--- src/rtl/uart_pkg.sv ---
// uart_pkg: shared receiver states, parity modes and width helpers.
package uart_pkg;
   typedef enum logic [2:0] {IDLE, START, DATA, PARITY, STOP} state_t;
   localparam int PARITY_NONE = 0;
   localparam int PARITY_EVEN = 1;
   localparam int PARITY_ODD  = 2;
   function automatic int cnt_w(input int os);
      return $clog2(os);
   endfunction
   function automatic int idx_w(input int db);
      return $clog2(db + 1);
   endfunction
endpackage

--- src/rtl/uart_rx_frame_ctrl_if.sv ---
// uart_rx_frame_ctrl_if: received-word holding register handshake and status flags.
interface uart_rx_frame_ctrl_if #(parameter int DATA_BITS = 8);
   logic [DATA_BITS-1:0] rx_data;
   logic rx_valid;
   logic rx_ready;
   logic rx_parity_err;
   logic rx_frame_err;
   logic rx_break;
   logic rx_overrun;
   modport master (output rx_data, rx_valid, rx_parity_err, rx_frame_err, rx_break, rx_overrun,
                   input rx_ready);
   modport slave (input rx_data, rx_valid, rx_parity_err, rx_frame_err, rx_break, rx_overrun,
                  output rx_ready);
endinterface

--- src/rtl/uart_rx_frame_ctrl_sampler.sv ---
// uart_rx_sampler: 2-flop synchroniser, start-edge detect and per-sample value.
// UART_RX_MAJORITY_VOTE_EN selects a 3-sample majority instead of a single sample.
module uart_rx_sampler (
   input  logic clk,
   input  logic resetn,
   input  logic ip_rx_data,
   output logic s_rx,
   output logic fall_edge,
   output logic sample_val
);
   logic s1, s2, s3;
   always_ff @(posedge clk or negedge resetn)
      if (!resetn) {s1, s2, s3} <= 3'b111;
      else {s1, s2, s3} <= {ip_rx_data, s1, s2};
   assign s_rx = s2;
   assign fall_edge = s3 & ~s2;
`ifdef UART_RX_MAJORITY_VOTE_EN
   logic s4;
   always_ff @(posedge clk or negedge resetn)
      if (!resetn) s4 <= 1'b1;
      else s4 <= s3;
   assign sample_val = (s2 & s3) | (s2 & s4) | (s3 & s4);
`else
   assign sample_val = s2;
`endif
endmodule

--- src/rtl/uart_rx_frame_ctrl.sv ---
// uart_rx_frame_ctrl: parametrised UART receiver with error flags and one-word holding register.
// Build option UART_RX_MAJORITY_VOTE_EN enables majority-vote sampling in the sampler.
module uart_rx_frame_ctrl
   import uart_pkg::*;
#(
   parameter int DATA_BITS   = 8,
   parameter int OVERSAMPLE  = 16,
   parameter int PARITY_MODE = 0,
   parameter int STOP_BITS   = 1
) (
   input  logic clk,
   input  logic resetn,
   input  logic ip_rx_data,
   uart_rx_frame_ctrl_if.master rx
);
   localparam int CW = cnt_w(OVERSAMPLE);
   localparam int IW = idx_w(DATA_BITS);

   if (DATA_BITS < 5 || DATA_BITS > 9 || OVERSAMPLE < 4 || OVERSAMPLE > 64 || (OVERSAMPLE % 2) != 0 ||
       PARITY_MODE < 0 || PARITY_MODE > 2 || (STOP_BITS != 1 && STOP_BITS != 2)) begin : g_bad_param
      $fatal(1, "uart_rx_frame_ctrl: illegal parameter value");
   end

   state_t state, state_n;
   logic [CW-1:0] cnt, cnt_n;
   logic [IW-1:0] idx, idx_n;
   logic [DATA_BITS-1:0] sh, sh_n, data_q;
   logic perr, perr_n, ferr, ferr_n, brk, brk_n, pbit, pbit_n, done;
   logic valid_q, pe_q, fe_q, brk_q, ovr_q;
   logic s_rx, fall_edge, sample_val, half, full, accept, load;

   uart_rx_sampler u_sampler (
      .clk(clk), .resetn(resetn), .ip_rx_data(ip_rx_data),
      .s_rx(s_rx), .fall_edge(fall_edge), .sample_val(sample_val)
   );

   assign half = cnt == CW'(OVERSAMPLE / 2 - 1);
   assign full = cnt == CW'(OVERSAMPLE - 1);

   always_ff @(posedge clk or negedge resetn)
      if (!resetn) begin
         state <= IDLE;
         cnt   <= '0;
         idx   <= '0;
         sh    <= '0;
         {perr, ferr, brk, pbit} <= 4'b0;
      end else begin
         state <= state_n;
         cnt   <= cnt_n;
         idx   <= idx_n;
         sh    <= sh_n;
         {perr, ferr, brk, pbit} <= {perr_n, ferr_n, brk_n, pbit_n};
      end

   always_comb begin
      state_n = state;
      cnt_n   = cnt + 1'b1;
      idx_n   = idx;
      sh_n    = sh;
      perr_n  = perr;
      ferr_n  = ferr;
      brk_n   = brk;
      pbit_n  = pbit;
      done    = 1'b0;
      case (state)
         IDLE: begin
            cnt_n = '0;
            if (fall_edge && !s_rx) state_n = START;
         end
         START: if (half) begin
            cnt_n = '0;
            idx_n = '0;
            {perr_n, ferr_n, brk_n, pbit_n} = 4'b0;
            state_n = sample_val ? IDLE : DATA;
         end
         DATA: if (full) begin
            cnt_n = '0;
            sh_n  = {sample_val, sh[DATA_BITS-1:1]};
            idx_n = idx + 1'b1;
            if (idx == IW'(DATA_BITS - 1)) begin
               idx_n   = '0;
               state_n = (PARITY_MODE != PARITY_NONE) ? PARITY : STOP;
            end
         end
         PARITY: if (full) begin
            cnt_n   = '0;
            pbit_n  = sample_val;
            perr_n  = (^{sh, sample_val}) ^ (PARITY_MODE == PARITY_ODD);
            state_n = STOP;
         end
         STOP: if (full) begin
            cnt_n  = '0;
            idx_n  = idx + 1'b1;
            ferr_n = ferr | ~sample_val;
            // break is judged on the first stop bit only
            if (idx == '0) brk_n = ~|sh & ~pbit & ~sample_val;
            if (idx == IW'(STOP_BITS - 1)) begin
               state_n = IDLE;
               done    = 1'b1;
            end
         end
         default: state_n = IDLE;
      endcase
   end

   assign accept = valid_q & rx.rx_ready;
   assign load   = done & (~valid_q | rx.rx_ready);

   always_ff @(posedge clk or negedge resetn)
      if (!resetn) begin
         data_q  <= '0;
         {valid_q, pe_q, fe_q, brk_q, ovr_q} <= 5'b0;
      end else begin
         if (load) begin
            data_q  <= sh;
            pe_q    <= perr;
            fe_q    <= ferr_n;
            brk_q   <= brk_n;
            valid_q <= 1'b1;
         end else if (done) ovr_q <= 1'b1;
         else if (accept) valid_q <= 1'b0;
         if (accept) ovr_q <= 1'b0;
      end

   assign rx.rx_data       = data_q;
   assign rx.rx_valid      = valid_q;
   assign rx.rx_parity_err = pe_q;
   assign rx.rx_frame_err  = fe_q;
   assign rx.rx_break      = brk_q;
   assign rx.rx_overrun    = ovr_q;
endmodule

--- src/flat_wrapper.sv ---
// flat-port wrapper written by rule: the top's interface ports become plain ports
module uart_rx_frame_ctrl_flat import uart_pkg::*;
#(
   parameter int DATA_BITS   = 8,
   parameter int OVERSAMPLE  = 16,
   parameter int PARITY_MODE = 0,
   parameter int STOP_BITS   = 1
)
  (clk, resetn, ip_rx_data, rx_rx_data, rx_rx_valid, rx_rx_parity_err, rx_rx_frame_err, rx_rx_break, rx_rx_overrun, rx_rx_ready);
  uart_rx_frame_ctrl_if #(.DATA_BITS(DATA_BITS)) rx_i ();
  input  logic clk;
  input  logic resetn;
  input  logic ip_rx_data;
  output wire logic [$bits(rx_i.rx_data)-1:0] rx_rx_data;
  output wire logic [$bits(rx_i.rx_valid)-1:0] rx_rx_valid;
  output wire logic [$bits(rx_i.rx_parity_err)-1:0] rx_rx_parity_err;
  output wire logic [$bits(rx_i.rx_frame_err)-1:0] rx_rx_frame_err;
  output wire logic [$bits(rx_i.rx_break)-1:0] rx_rx_break;
  output wire logic [$bits(rx_i.rx_overrun)-1:0] rx_rx_overrun;
  input wire logic [$bits(rx_i.rx_ready)-1:0] rx_rx_ready;
  assign rx_rx_data = rx_i.rx_data;
  assign rx_rx_valid = rx_i.rx_valid;
  assign rx_rx_parity_err = rx_i.rx_parity_err;
  assign rx_rx_frame_err = rx_i.rx_frame_err;
  assign rx_rx_break = rx_i.rx_break;
  assign rx_rx_overrun = rx_i.rx_overrun;
  assign rx_i.rx_ready = rx_rx_ready;
  uart_rx_frame_ctrl #(.DATA_BITS(DATA_BITS), .OVERSAMPLE(OVERSAMPLE), .PARITY_MODE(PARITY_MODE), .STOP_BITS(STOP_BITS)) u_core (.clk(clk), .resetn(resetn), .ip_rx_data(ip_rx_data), .rx(rx_i));
endmodule
--- config.mk ---
export PLATFORM = asap7
export DESIGN_NAME = uart_rx_frame_ctrl_flat
export DESIGN_NICKNAME = d
export VERILOG_FILES = /design/src/rtl/uart_pkg.sv /design/src/rtl/uart_rx_frame_ctrl_if.sv /design/src/rtl/uart_rx_frame_ctrl_sampler.sv /design/src/rtl/uart_rx_frame_ctrl.sv /design/src/flat_wrapper.sv
export SDC_FILE = /design/constraint.sdc
export NUM_CORES = 1
export LEC_CHECK = 0
export BUFFER_PORTS_ARGS = -buffer_cell BUFx2_ASAP7_75t_R
export CAP_MARGIN = 20
export CELL_PAD_IN_SITES_DETAIL_PLACEMENT = 0
export CELL_PAD_IN_SITES_GLOBAL_PLACEMENT = 1
export CORE_MARGIN = 2
export CORE_UTILIZATION = 49
export CORNER = BC
export CTS_CLUSTER_SIZE = 10
export DETAILED_ROUTE_END_ITERATION = 7
export MAX_ROUTING_LAYER = M5
export PLACE_DENSITY = 0.9
export SKIP_CTS_REPAIR_TIMING = 1
export SLEW_MARGIN = 20
export SYNTH_ARGS = -nofsm -noshare
export SYNTH_HDL_FRONTEND = slang
export SYNTH_SLANG_ARGS = --single-unit
--- constraint.sdc ---
# times in ps, capacitances in fF
create_clock -name clk -period 230 [get_ports clk]
set_clock_uncertainty 10 [all_clocks]
set_input_delay 69 -clock clk [delete_from_list [all_inputs] [get_ports clk]]
set_output_delay 69 -clock clk [all_outputs]
set_load 2 [all_outputs]
Word level (Yosys, flattened, before mapping). Cells that the tools add are included.

Memories: 0. Bits in read-only memories: 0. Register bits: 39. Memory bits (writable): 0. Bits in latches: 0.

Bitwise logic cells: 10. Mux-type cells: 38. Shift operators: 0. Eq/ne operators: 16. Magnitude comparators: 0. Add/subtract/negate cells: 2. Div/mod/pow operators: 0. Reductions and logical operators: 18. Multipliers: 0.

Operators with widths (count): $mux 4 (6); $pmux 4 s3 (2); $mux 3 (7); $mux 1 (17); $ne 2x1->1 const B (8); $pmux 3 s5 (1); $reduce_xor 9->1 (1); $add 4x1->4 const B (2); $eq 4x3->1 const B (2); $pmux 1 s2 (4); $reduce_or 8->1 (1); $reduce_and 7->1 (1); $eq 3x2->1 const B (2); $reduce_and 2->1 (3); $reduce_bool 2->1 (3); $and 1x1->1 (5); $eq 4x4->1 const B (1); $logic_not 4->1 (1); $reduce_and 4->1 (1); $eq 3x1->1 const B (1); $eq 3x3->1 const B (1); $logic_not 3->1 (1); $not 1->1 (3); $reduce_and 3->1 (1); other kinds (7) (9).

Depth between registers and ports, before layout. Gate-level depths: netlist of the first run.

Word-level depth: 7. Depth in mapped cells: 7. Mapped depth without buffers: 5.

Cells and area by module. Synthesis of the first run repeated with hierarchy kept, for this count alone.

Cell total of the unflattened synthesis: 191. Area, all modules: 29.291 µm².

Modules (own cells, without submodules): uart_rx_frame_ctrl (area an instance 27.760 µm², seq. area each 13.268 µm², times used 1, cells an instance 183); uart_rx_sampler (area an instance 1.531 µm², seq. area each 1.137 µm², times used 1, cells an instance 8).

Worst setup path after synthesis of the first run. OpenSTA, ideal clock, no wires.

Path kind: register to register. From: register u_core.state[1]. To: register u_core.state[2]. Clock period less this slack: 197.5 ps. Arrival: 172.8 ps. Path buffers: 1. Stages on the path, launching flop included: 7. Slack: 32.5 ps. Data required time: 205.3 ps. Cell sequence: DFFASRHQNx1 -> BUFx6f -> AND2x2 -> NAND2x1 -> OA222x2 -> AND5x1 -> AO21x2.

Longest elaborated chain between the ends: 3. Elaborated cells between the ends (all ways): 14. Those cells by class: 11 x eq/ne; 1 x mux; 2 x reduce/logical.

RTL lines: from (decl) (RTL line uart_rx_frame_ctrl.sv:24) `state_t state, state_n;`; from (signal assigned) (RTL line uart_rx_frame_ctrl.sv:48) `state <= state_n;`; $eq 3x3->1, or another cell as far along (RTL line uart_rx_frame_ctrl.sv:65) `case (state)`; $ne 2x1->1 (no line); $reduce_and 7->1 (no line).

Several ways; a longest one is shown, not always the timed one. A chain may end at the register's enable or synchronous reset.

Worst setup path after layout of the first run.
From: register u_core.state[2]. To: register u_core.state[2].

Same word-level chain as after synthesis.

==> results of run 1 <==
-- synth_stat cells, drive strengths merged --
cell type / count
AND2: 13
AND3: 4
AND4: 10
AND5: 2
AO21: 7
AO221: 1
AO32: 1
AOI21: 8
BUF: 11
DFFASRHQN: 38
INV: 27
NAND2: 19
NAND3: 4
NOR2: 3
NOR3: 3
OA21: 15
OA211: 2
OA222: 1
OAI21: 5
OAI22: 2
OR2: 2
OR3: 6
OR4: 5
TIEHI: 1
XNOR2: 7
XOR2: 4
-- layout by cell type, fill, tap and decap left out --
master       Yosys  final
BUFx6f           5      1
AND4x1           9      9
AO221x2          1      1
TIEHIx1          1     38
DFFASRHQNx1     38     38
XOR2x2           3      3
BUFx2            3     21
XOR2x1           1      1
INVx1           26     26
NAND2x2          1      1
OR2x2            2      2
OAI22x1          2      2
XNOR2x1          1      1
AND4x2           1      1
INVx2            1      1
INVx4            0      1
OAI21x1          5      5
AND2x2          13     13
OA222x2          1      1
BUFx8            0      1
OR3x1            6      6
NAND3x1          4      4
AND5x1           2      2
AO21x1           5      5
AO21x2           2      2
OA211x2          2      2
AND3x1           4      4
AO32x1           1      1
OA21x2          15     15
NOR2x1           3      3
XNOR2x2          6      6
NOR3x1           3      3
NAND2x1         18     18
BUFx3            3      8
AOI21x1          8      8
BUFx12           0      1
OR4x1            5      5
-- metrics by stage --
stage               area [um2]  power [uW]  setup slack [ps]
CTS                       35.3         698              17.4
finish                    35.3         698              15.0
floorplan                 32.0         507              32.5
global route              35.3         719              10.4
global placement          34.4         530              22.6
detailed placement        34.4         532              21.1
-- area by class of cell --
class                      instances  area (um2)  share of cell area
clock buffer                       7       0.773              0.0219
clock inverter                     1      0.0875             0.00248
inverter                          27        1.20              0.0339
multi-input combinational        124        13.5               0.383
sequential                        38        14.4               0.408
tap                               56        1.63              0.0463
tie                               38        1.66              0.0471
timing repair buffer              25        2.01              0.0570
-- state kept, by name (all words and copies together) (netlist names) --
signal,count
u_core.rx.rx_parity_err,1
u_core.sh,8
u_core.rx.rx_data,8
u_core.u_sampler.s_rx,1
u_core.rx.rx_frame_err,1
u_core.u_sampler.s1,1
u_core.state,3
u_core.perr,1
u_core.rx.rx_overrun,1
u_core.idx,4
u_core.u_sampler.s3,1
u_core.rx.rx_valid,1
u_core.ferr,1
u_core.rx.rx_break,1
u_core.cnt,4
u_core.pbit,1
-- metal layers --
metal  GRT usage  share of wire  vias up
M5        0.0137          0.029        0
M7             -              0        -
M3        0.0886           0.49      103
M6             -              0        0
M2         0.110           0.40     1108
M4        0.0156          0.083       21
M1             -              -      743
-- kinds of logic after synthesis --
group | share of synthesized area
and+or+nand+nor | 0.233
xor gates and xnor gates | 0.0590
DFF | 0.474
other | 0.00144
AOI/OAI and AO/OA | 0.154
buffers and inverters | 0.0792
-- power breakdown --
| group | internal (uW) | switching, uW | total [uW] | leakage [uW] |
|---|---|---|---|---|
| logic | 137 | 153 | 290 | 0.0138 |
| registers | 201 | 38.8 | 240 | 0.00394 |
| clock network | 81.2 | 86.9 | 168 | 0.000663 |
| total | 419 | 279 | 698 | 0.0184 |
-- how the worst max path moves through the flow --
stage | start | to | slack [ps] | cells after the start
3_5_place_dp | u_core.state[2]$_DFFE_PN0P_ | u_core.state[2]$_DFFE_PN0P_ | 21 | 5
4_1_cts | u_core.state[2]$_DFFE_PN0P_ | u_core.state[2]$_DFFE_PN0P_ | 17 | 5
5_1_grt | u_core.state[2]$_DFFE_PN0P_ | u_core.state[2]$_DFFE_PN0P_ | 10 | 5
2_1_floorplan | u_core.state[1]$_DFFE_PN0P_ | u_core.state[2]$_DFFE_PN0P_ | 32 | 6
3_3_place_gp | u_core.state[2]$_DFFE_PN0P_ | u_core.state[2]$_DFFE_PN0P_ | 23 | 5
6_report | u_core.state[2]$_DFFE_PN0P_ | u_core.state[2]$_DFFE_PN0P_ | 15 | 5
==> impl_results.md, run 1 <==
* Port bufs at 16
* Yosys cell types at 34
* Worst-Skew Late Latency at 40 ps
* End of the worst register-to-register path: u_core.state[2]$_DFFE_PN0P_
* R2r startpoint: u_core.state[2]$_DFFE_PN0P_
* IO Pins at 17
* Max-slew violations at 0
* Clk sink count at 38
* Setup-failing EPs final at 0
* CP Max Fanout at 7
* Max transition margin at 0.671
* HPWL after DPL at 387 um
* Core Util, Final at 0.600
* Via count at 1975
* Synth Area per Inst at about 0.15 um2
* Hold crit path type: primary input to register
* Area leader, netlist: DFFASRHQNx1
* Layout area overhead at 16.2%
* Startpoint type of the worst setup path: register
* Crit end category: register
* Synth Cell Area at 30.4 um2
* Max Cap Viol at 0
* Buf/Inv on CP at 1
* Period Utilization, post-route at 0.935
* First drt pass iteration count at 3
* Setup TNS at 0 ps
* First-pass GRT wire length at 853 um
* M2 wire length at ~210 um
* GP Congestion at a little under 0.6
* Hold_ws at 14.7 ps
* Initial Util at 0.517
* Worst r2r path cells at 5
* Outcome: completed
* Routed Antenna Nets at 0
* Diodes inserted at 0
* Final-stage net count at roughly 260
* Reg2reg setup slack at 15 ps
* Core area at 58.8 um2
* Sequential-to-total area share from yosys stat at 0.474
* WS Path Type: register to register
* Critical Path AT at 236 ps
* CTS buffer count at 5
* Congestion Overflow GR at 0
* Post-route insts no fill at 316
* Share of layout cells above drive strength 1 at 0.312
* Routed wire length at 515 um
* WHS Endpoint: u_core.u_sampler.s1$_DFF_PN1_
* Residual DRC count at 0
* Post-synth top area share at 0.474
* Max Clock Freq at 4.65 GHz
* Hold Vio Cnt, Final at 0
* Tot GR Track Use at 0.0608
* DR vias/cell at 6.25
* Routed wl M4 at 43 um
* YS warnings at 1
* Cells after Synth at 201
* Clk root buf: BUFx2
* Placed cells at a little over 300
* Critical-path top delay cell: DFFASRHQNx1
* M3 wire length at 250 um
* Hold Crit Depth at 1
* Tmin final at 215 ps
* Layout fillers at 319
* Die Ht at 11.9 um
* 1st-iter DRT viols at 65
* Clock tree buffer depth at 2
* Vias in the first global route at 1763
* Main area contributors after synthesis: DFFASRHQNx1 (47%), NAND2x1 (5.2%), OA21x2 (5.0%)
* P per Cell Area at 19800 mW/mm2
* Die Area at 141 um2
* Largest net degree at the start of global routing at 31
* # rows at 28
* H-tree levels at 2
* Worst EP required at 251 ps
* Crit-path leading delay family: flip-flops
* Min-delay src: ip_rx_data
* Leak pwr at 0.0184 uW
* Unrepaired setup endpoints after global routing: false
* CTS tree: built
* Peak VDD IR at 4.78 mV
* Slew @ Worst Pin at 105 ps
* Seq cells post-synth at 38
* CTS clk-pin slew, worst paths at 28 ps
* DR WL/cell at 1.63 um
* Biggest cell delay along the critical path at 64 ps
* Critical-path cell list: INVx1 > OR3x1 > OA222x2 > AND5x1 > AO21x2
* Die X at 11.9 um
Note: power is estimated with default switching activity, not from simulation.
==> run 2, diff against run 1 <==
CORE_ASPECT_RATIO = 1.25   (was not set)
SETUP_SLACK_MARGIN = 20.0   (was not set)
==> impl_results.md, run 2 (same netlist as run 1, synthesis figures left out) <==
* Outcome: completed
* 1st-iter DRT viols at 35
* CTS buffer count at 5
* Die X at roughly 11 um
* Share of layout cells above drive strength 1 at 0.348
* IO Pins at 17
* Max transition margin at 0.711
* End of the worst register-to-register path: u_core.state[2]$_DFFE_PN0P_
* Startpoint type of the worst setup path: register
* GP Congestion at 0.568
* DR vias/cell at roughly 5.8
* Clk root buf: BUFx2
* Clk sink count at 38
* H-tree levels at 2
* Final-stage net count at between 200 and 300
* Worst EP required at ~250 ps
* WS Path Type: register to register
* Residual DRC count at 0
* Tot GR Track Use at 0.0581
* Peak VDD IR at 4.88 mV
* Crit end category: register
* Tmin final at 207 ps
* Placed cells at 316
* Reg2reg setup slack at 23 ps
* DR WL/cell at 1.50 um
* P per Cell Area at 19400 mW/mm2
* Die Ht at 12.8 um
* Max Cap Viol at 0
* Setup-failing EPs final at 0
* Hold Vio Cnt, Final at 0
* Final total power at 705 uW
* Max Clock Freq at 4.84 GHz
* Leak pwr at 0.0196 uW
* Min-delay src: ip_rx_data
* First-pass GRT wire length at 826 um
* Layout fillers at 303
* WHS Endpoint: u_core.u_sampler.s1$_DFF_PN1_
* CTS clk-pin slew, worst paths at 27 ps
* Die Area at 141 um2
* Hold crit path type: primary input to register
* # rows at 32
* Routed wire length at approximately 500 um
* Unrepaired setup endpoints after global routing: false
* Routed Antenna Nets at 0
* Hold Crit Depth at 1
* Via count at 1923
* Clock tree buffer depth at 2
* Worst r2r path cells at 6
* CP Max Fanout at 4
* Post-route insts no fill at 334
* Vias in the first global route at 1777
* Diodes inserted at 0
* Port bufs at 16
* CTS tree: built
* Layout area overhead at 19.9%
* First drt pass iteration count at 3
* Initial Util at 0.505
* Setup TNS at 0 ps
* R2r startpoint: u_core.state[1]$_DFFE_PN0P_
* Period Utilization, post-route at 0.899
* Slew @ Worst Pin at 92.6 ps
* HPWL after DPL at approximately 390 um
* Core area at about 60 um2
* Leading cell types in the layout, fill and taps excluded: DFFASRHQNx1 (38), TIEHIx1 (38), INVx1 (25), BUFx2 (21), NAND2x1 (17)
* Critical Path AT at 224 ps
* Worst-Skew Late Latency at 40 ps
* Congestion Overflow GR at 0
* Largest net degree at the start of global routing at 29
* Max-slew violations at 0
-- run 2: cell type report --
cell class	count	area, um2	share of cell area
Clock inverter	2	0.146	0.00400
Tie cell	38	1.66	0.0456
Sequential cell	38	14.4	0.395
Multi-Input combinational cell	124	13.6	0.373
Clock buffer	6	0.539	0.0148
Inverter	27	1.21	0.0332
Tap cell	64	1.87	0.0512
Timing Repair Buffer	35	3.00	0.0824
-- run 2: worst max path at each step --
stage,slack (ps),to,from
final,23,u_core.state[2]$_DFFE_PN0P_,u_core.state[1]$_DFFE_PN0P_
after global routing,20,u_core.state[2]$_DFFE_PN0P_,u_core.state[1]$_DFFE_PN0P_
after CTS,12,u_core.state[1]$_DFFE_PN0P_,u_core.state[2]$_DFFE_PN0P_
after detailed placement,15,u_core.state[2]$_DFFE_PN0P_,u_core.state[2]$_DFFE_PN0P_
after global placement,20,u_core.state[2]$_DFFE_PN0P_,u_core.state[2]$_DFFE_PN0P_
after floorplan,32,u_core.state[2]$_DFFE_PN0P_,u_core.state[1]$_DFFE_PN0P_
-- run 2: per-layer routing --
layer / vias up / routed length, um / GRT usage
M7: - / 0 / -
M6: 0 / 0 / -
M5: 0 / 24 / 0.0207
M4: 17 / 32 / 0.0124
M3: 89 / 254 / 0.0912
M2: 1053 / 190 / 0.0926
M1: 764 / - / -
-- run 2: where the power goes --
part | internal (uW) | switching (uW) | leakage [uW] | total (uW)
clock | 53.8 | 86.7 | 0.000468 | 140
combinational | 163 | 163 | 0.0152 | 326
sequential | 201 | 37.7 | 0.00394 | 239
-- run 2: through the flow --
stage	utilization	cell area [um2]	setup slack, ps	hold WS (ps)
after detailed placement	0.578	34.8	14.8	21.4
after CTS	0.589	35.5	11.7	15.2
final	0.605	36.4	23.2	15.1
after global routing	0.605	36.4	20.0	12.7
after global placement	0.578	34.8	19.5	21.0
after floorplan	-	32.0	32.5	20.8
-- run 2: worst max-delay path, cell delays in order (launching register included) --
cell         delay [ps]
DFFASRHQNx1          58
BUFx3                20
BUFx3                13
OR3x1                16
OA222x2              32
AND5x1               31
AO21x2               13
==> run 3, diff against run 2 <==
CORE_UTILIZATION = 53   (was 49)
PLACE_DENSITY = 0.95   (was 0.9)
SLEW_MARGIN = 15   (was 20)
clock period = 250 ps   (was 230 ps; I/O delays follow)
==> impl_results.md, run 3 (same netlist as run 1, synthesis figures left out) <==
* Outcome: completed
* Clock tree buffer depth at 2
* Core area at ~54 um2
* Layout area overhead at 15.8%
* Reg2reg setup slack at about 27 ps
* Largest net degree at the start of global routing at 32
* Setup-failing EPs final at 0
* End of the worst register-to-register path: u_core.rx.rx_data[3]$_DFFE_PN0P_
* 1st-iter DRT viols at 67
* Congestion Overflow GR at 0
* DR WL/cell at 1.55 um
* Max Clock Freq at 4.49 GHz
* Biggest cell delay along the critical path at ~66 ps
* Worst r2r path cells at 5
* Vias in the first global route at 1749
* Min-delay src: ip_rx_data
* Internal power at 371 uW
* Port bufs at 16
* Final-stage net count at 262
* Sequential Power Share at 0.349
* Die X at 10.8 um
* CP Max Fanout at 21
* P per Cell Area at 17900 mW/mm2
* First-pass GRT wire length at a little over 800 um
* Unrepaired setup endpoints after global routing: false
* First drt pass iteration count at 4
* Die Area at 134 um2
* DR vias/cell at 6.12
* Tot GR Track Use at 0.0623
* Worst EP required at 267 ps
* Share of layout cells above drive strength 1 at 0.309
* Leak pwr at 0.0180 uW
* Worst-Skew Late Latency at 41 ps
* Final total power at ~630 uW
* H-tree levels at 2
* Startpoint type of the worst setup path: register
* Max Cap Viol at 0
* Core Util, Final at 0.649
* Area after DPL at between 30 and 40 um2
* R2r startpoint: u_core.state[2]$_DFFE_PN0P_
* Layout fillers at 291
* Critical Path AT at around 240 ps
* Hold_ws at 19.8 ps
* CTS buffer count at 5
* Via count at 1952
* Tmin final at 223 ps
* Setup TNS at 0 ps
* M3 wire length at 252 um
* Critical-path cell list: INVx1 > AND2x2 > AND4x1 > BUFx3 > OA21x2
* IO Pins at 17
* Hold Vio Cnt, Final at 0
* Finished Cell Area at 35.2 um2
* HPWL after DPL at 374 um
* WHS Endpoint: u_core.u_sampler.s1$_DFF_PN1_
* Routed Antenna Nets at 0
* Residual DRC count at 0
* CTS tree: built
* Clk root buf: BUFx2
* Clk sink count at 38
* Leading cell types in the layout, fill and taps excluded: DFFASRHQNx1 (38), TIEHIx1 (38), INVx1 (26), BUFx2 (21), NAND2x1 (18)
* Routed wl M4 at around 39 um
* Critical-path top delay cell: DFFASRHQNx1
* CTS clk-pin slew, worst paths at 30 ps
* Clk pwr share at 0.230
* GP Congestion at 0.580
* Hold crit path type: primary input to register
* Comb pwr share at 0.422
* Period Utilization, post-route at 0.891
* Routed wire length at 493 um
* # rows at 30
* Peak VDD IR at 4.72 mV
* Crit end category: register
* Max transition margin at 0.636
* Hold Crit Depth at 1
* WS Path Type: register to register
* Die Ht at 12.5 um
* M2 wire length at 193 um
* Initial Util at 0.560
* Diodes inserted at 0
* Sw Ratio at 0.411
* Slew @ Worst Pin at 117 ps
* Psw at roughly 260 uW
* Max-slew violations at 0
## run 3: worst max-delay path, delay by kind of cell, from the launching register on
family	cells	cell delay, ps
buffers and inverters	2	61
AOI/OAI and AO/OA	1	23
DFF	1	66
and+or+nand+nor	2	44
## run 3: cell type report
| type | count | area (um2) | area share |
|---|---|---|---|
| flip-flops and latches | 38 | 14.4 | 0.409 |
| multi-input cells | 124 | 13.5 | 0.384 |
| repair buffers | 24 | 1.87 | 0.0530 |
| well taps | 60 | 1.75 | 0.0497 |
| tie cells | 38 | 1.66 | 0.0472 |
| inverters | 27 | 1.20 | 0.0340 |
| clock buffers | 6 | 0.598 | 0.0170 |
| clock inverters | 2 | 0.190 | 0.00539 |
## run 3: per-stage QoR
stage / setup WS [ps] / cells
6_report: 27.2 / 319
5_1_grt: 22.9 / 319
4_1_cts: 30.4 / 319
3_5_place_dp: 36.2 / 311
3_3_place_gp: 37.5 / 311
2_1_floorplan: 52.5 / 238
## run 3: worst max-delay path by stage
stage,from,endpoint,slack [ps],cells past startpoint
floorplan,u_core.state[1]$_DFFE_PN0P_,u_core.state[2]$_DFFE_PN0P_,52,6
global placement,u_core.state[2]$_DFFE_PN0P_,u_core.state[2]$_DFFE_PN0P_,37,5
detailed placement,u_core.state[2]$_DFFE_PN0P_,u_core.state[2]$_DFFE_PN0P_,36,5
CTS,u_core.state[2]$_DFFE_PN0P_,u_core.rx.rx_data[3]$_DFFE_PN0P_,30,5
global route,u_core.state[2]$_DFFE_PN0P_,u_core.rx.rx_data[3]$_DFFE_PN0P_,23,5
finish,u_core.state[2]$_DFFE_PN0P_,u_core.rx.rx_data[3]$_DFFE_PN0P_,27,5
## run 3: power by group through the flow
| stage | Combinational [uW] | Sequential, uW | Clock (uW) |
|---|---|---|---|
| floorplan | 252 | 215 | 0 |
| global placement | 263 | 224 | 0 |
| detailed placement | 263 | 225 | 0 |
| CTS | 264 | 220 | 146 |
| global route | 275 | 222 | 152 |
| finish | 266 | 220 | 145 |
## run 3: layer usage
| layer | track usage | part of all wire | vias up |
|---|---|---|---|
| M7 | - | 0 | - |
| M6 | - | 0 | 0 |
| M5 | 0.0115 | 0.016 | 0 |
| M4 | 0.0147 | 0.079 | 11 |
| M3 | 0.0968 | 0.51 | 101 |
| M2 | 0.109 | 0.39 | 1098 |
| M1 | - | - | 742 |
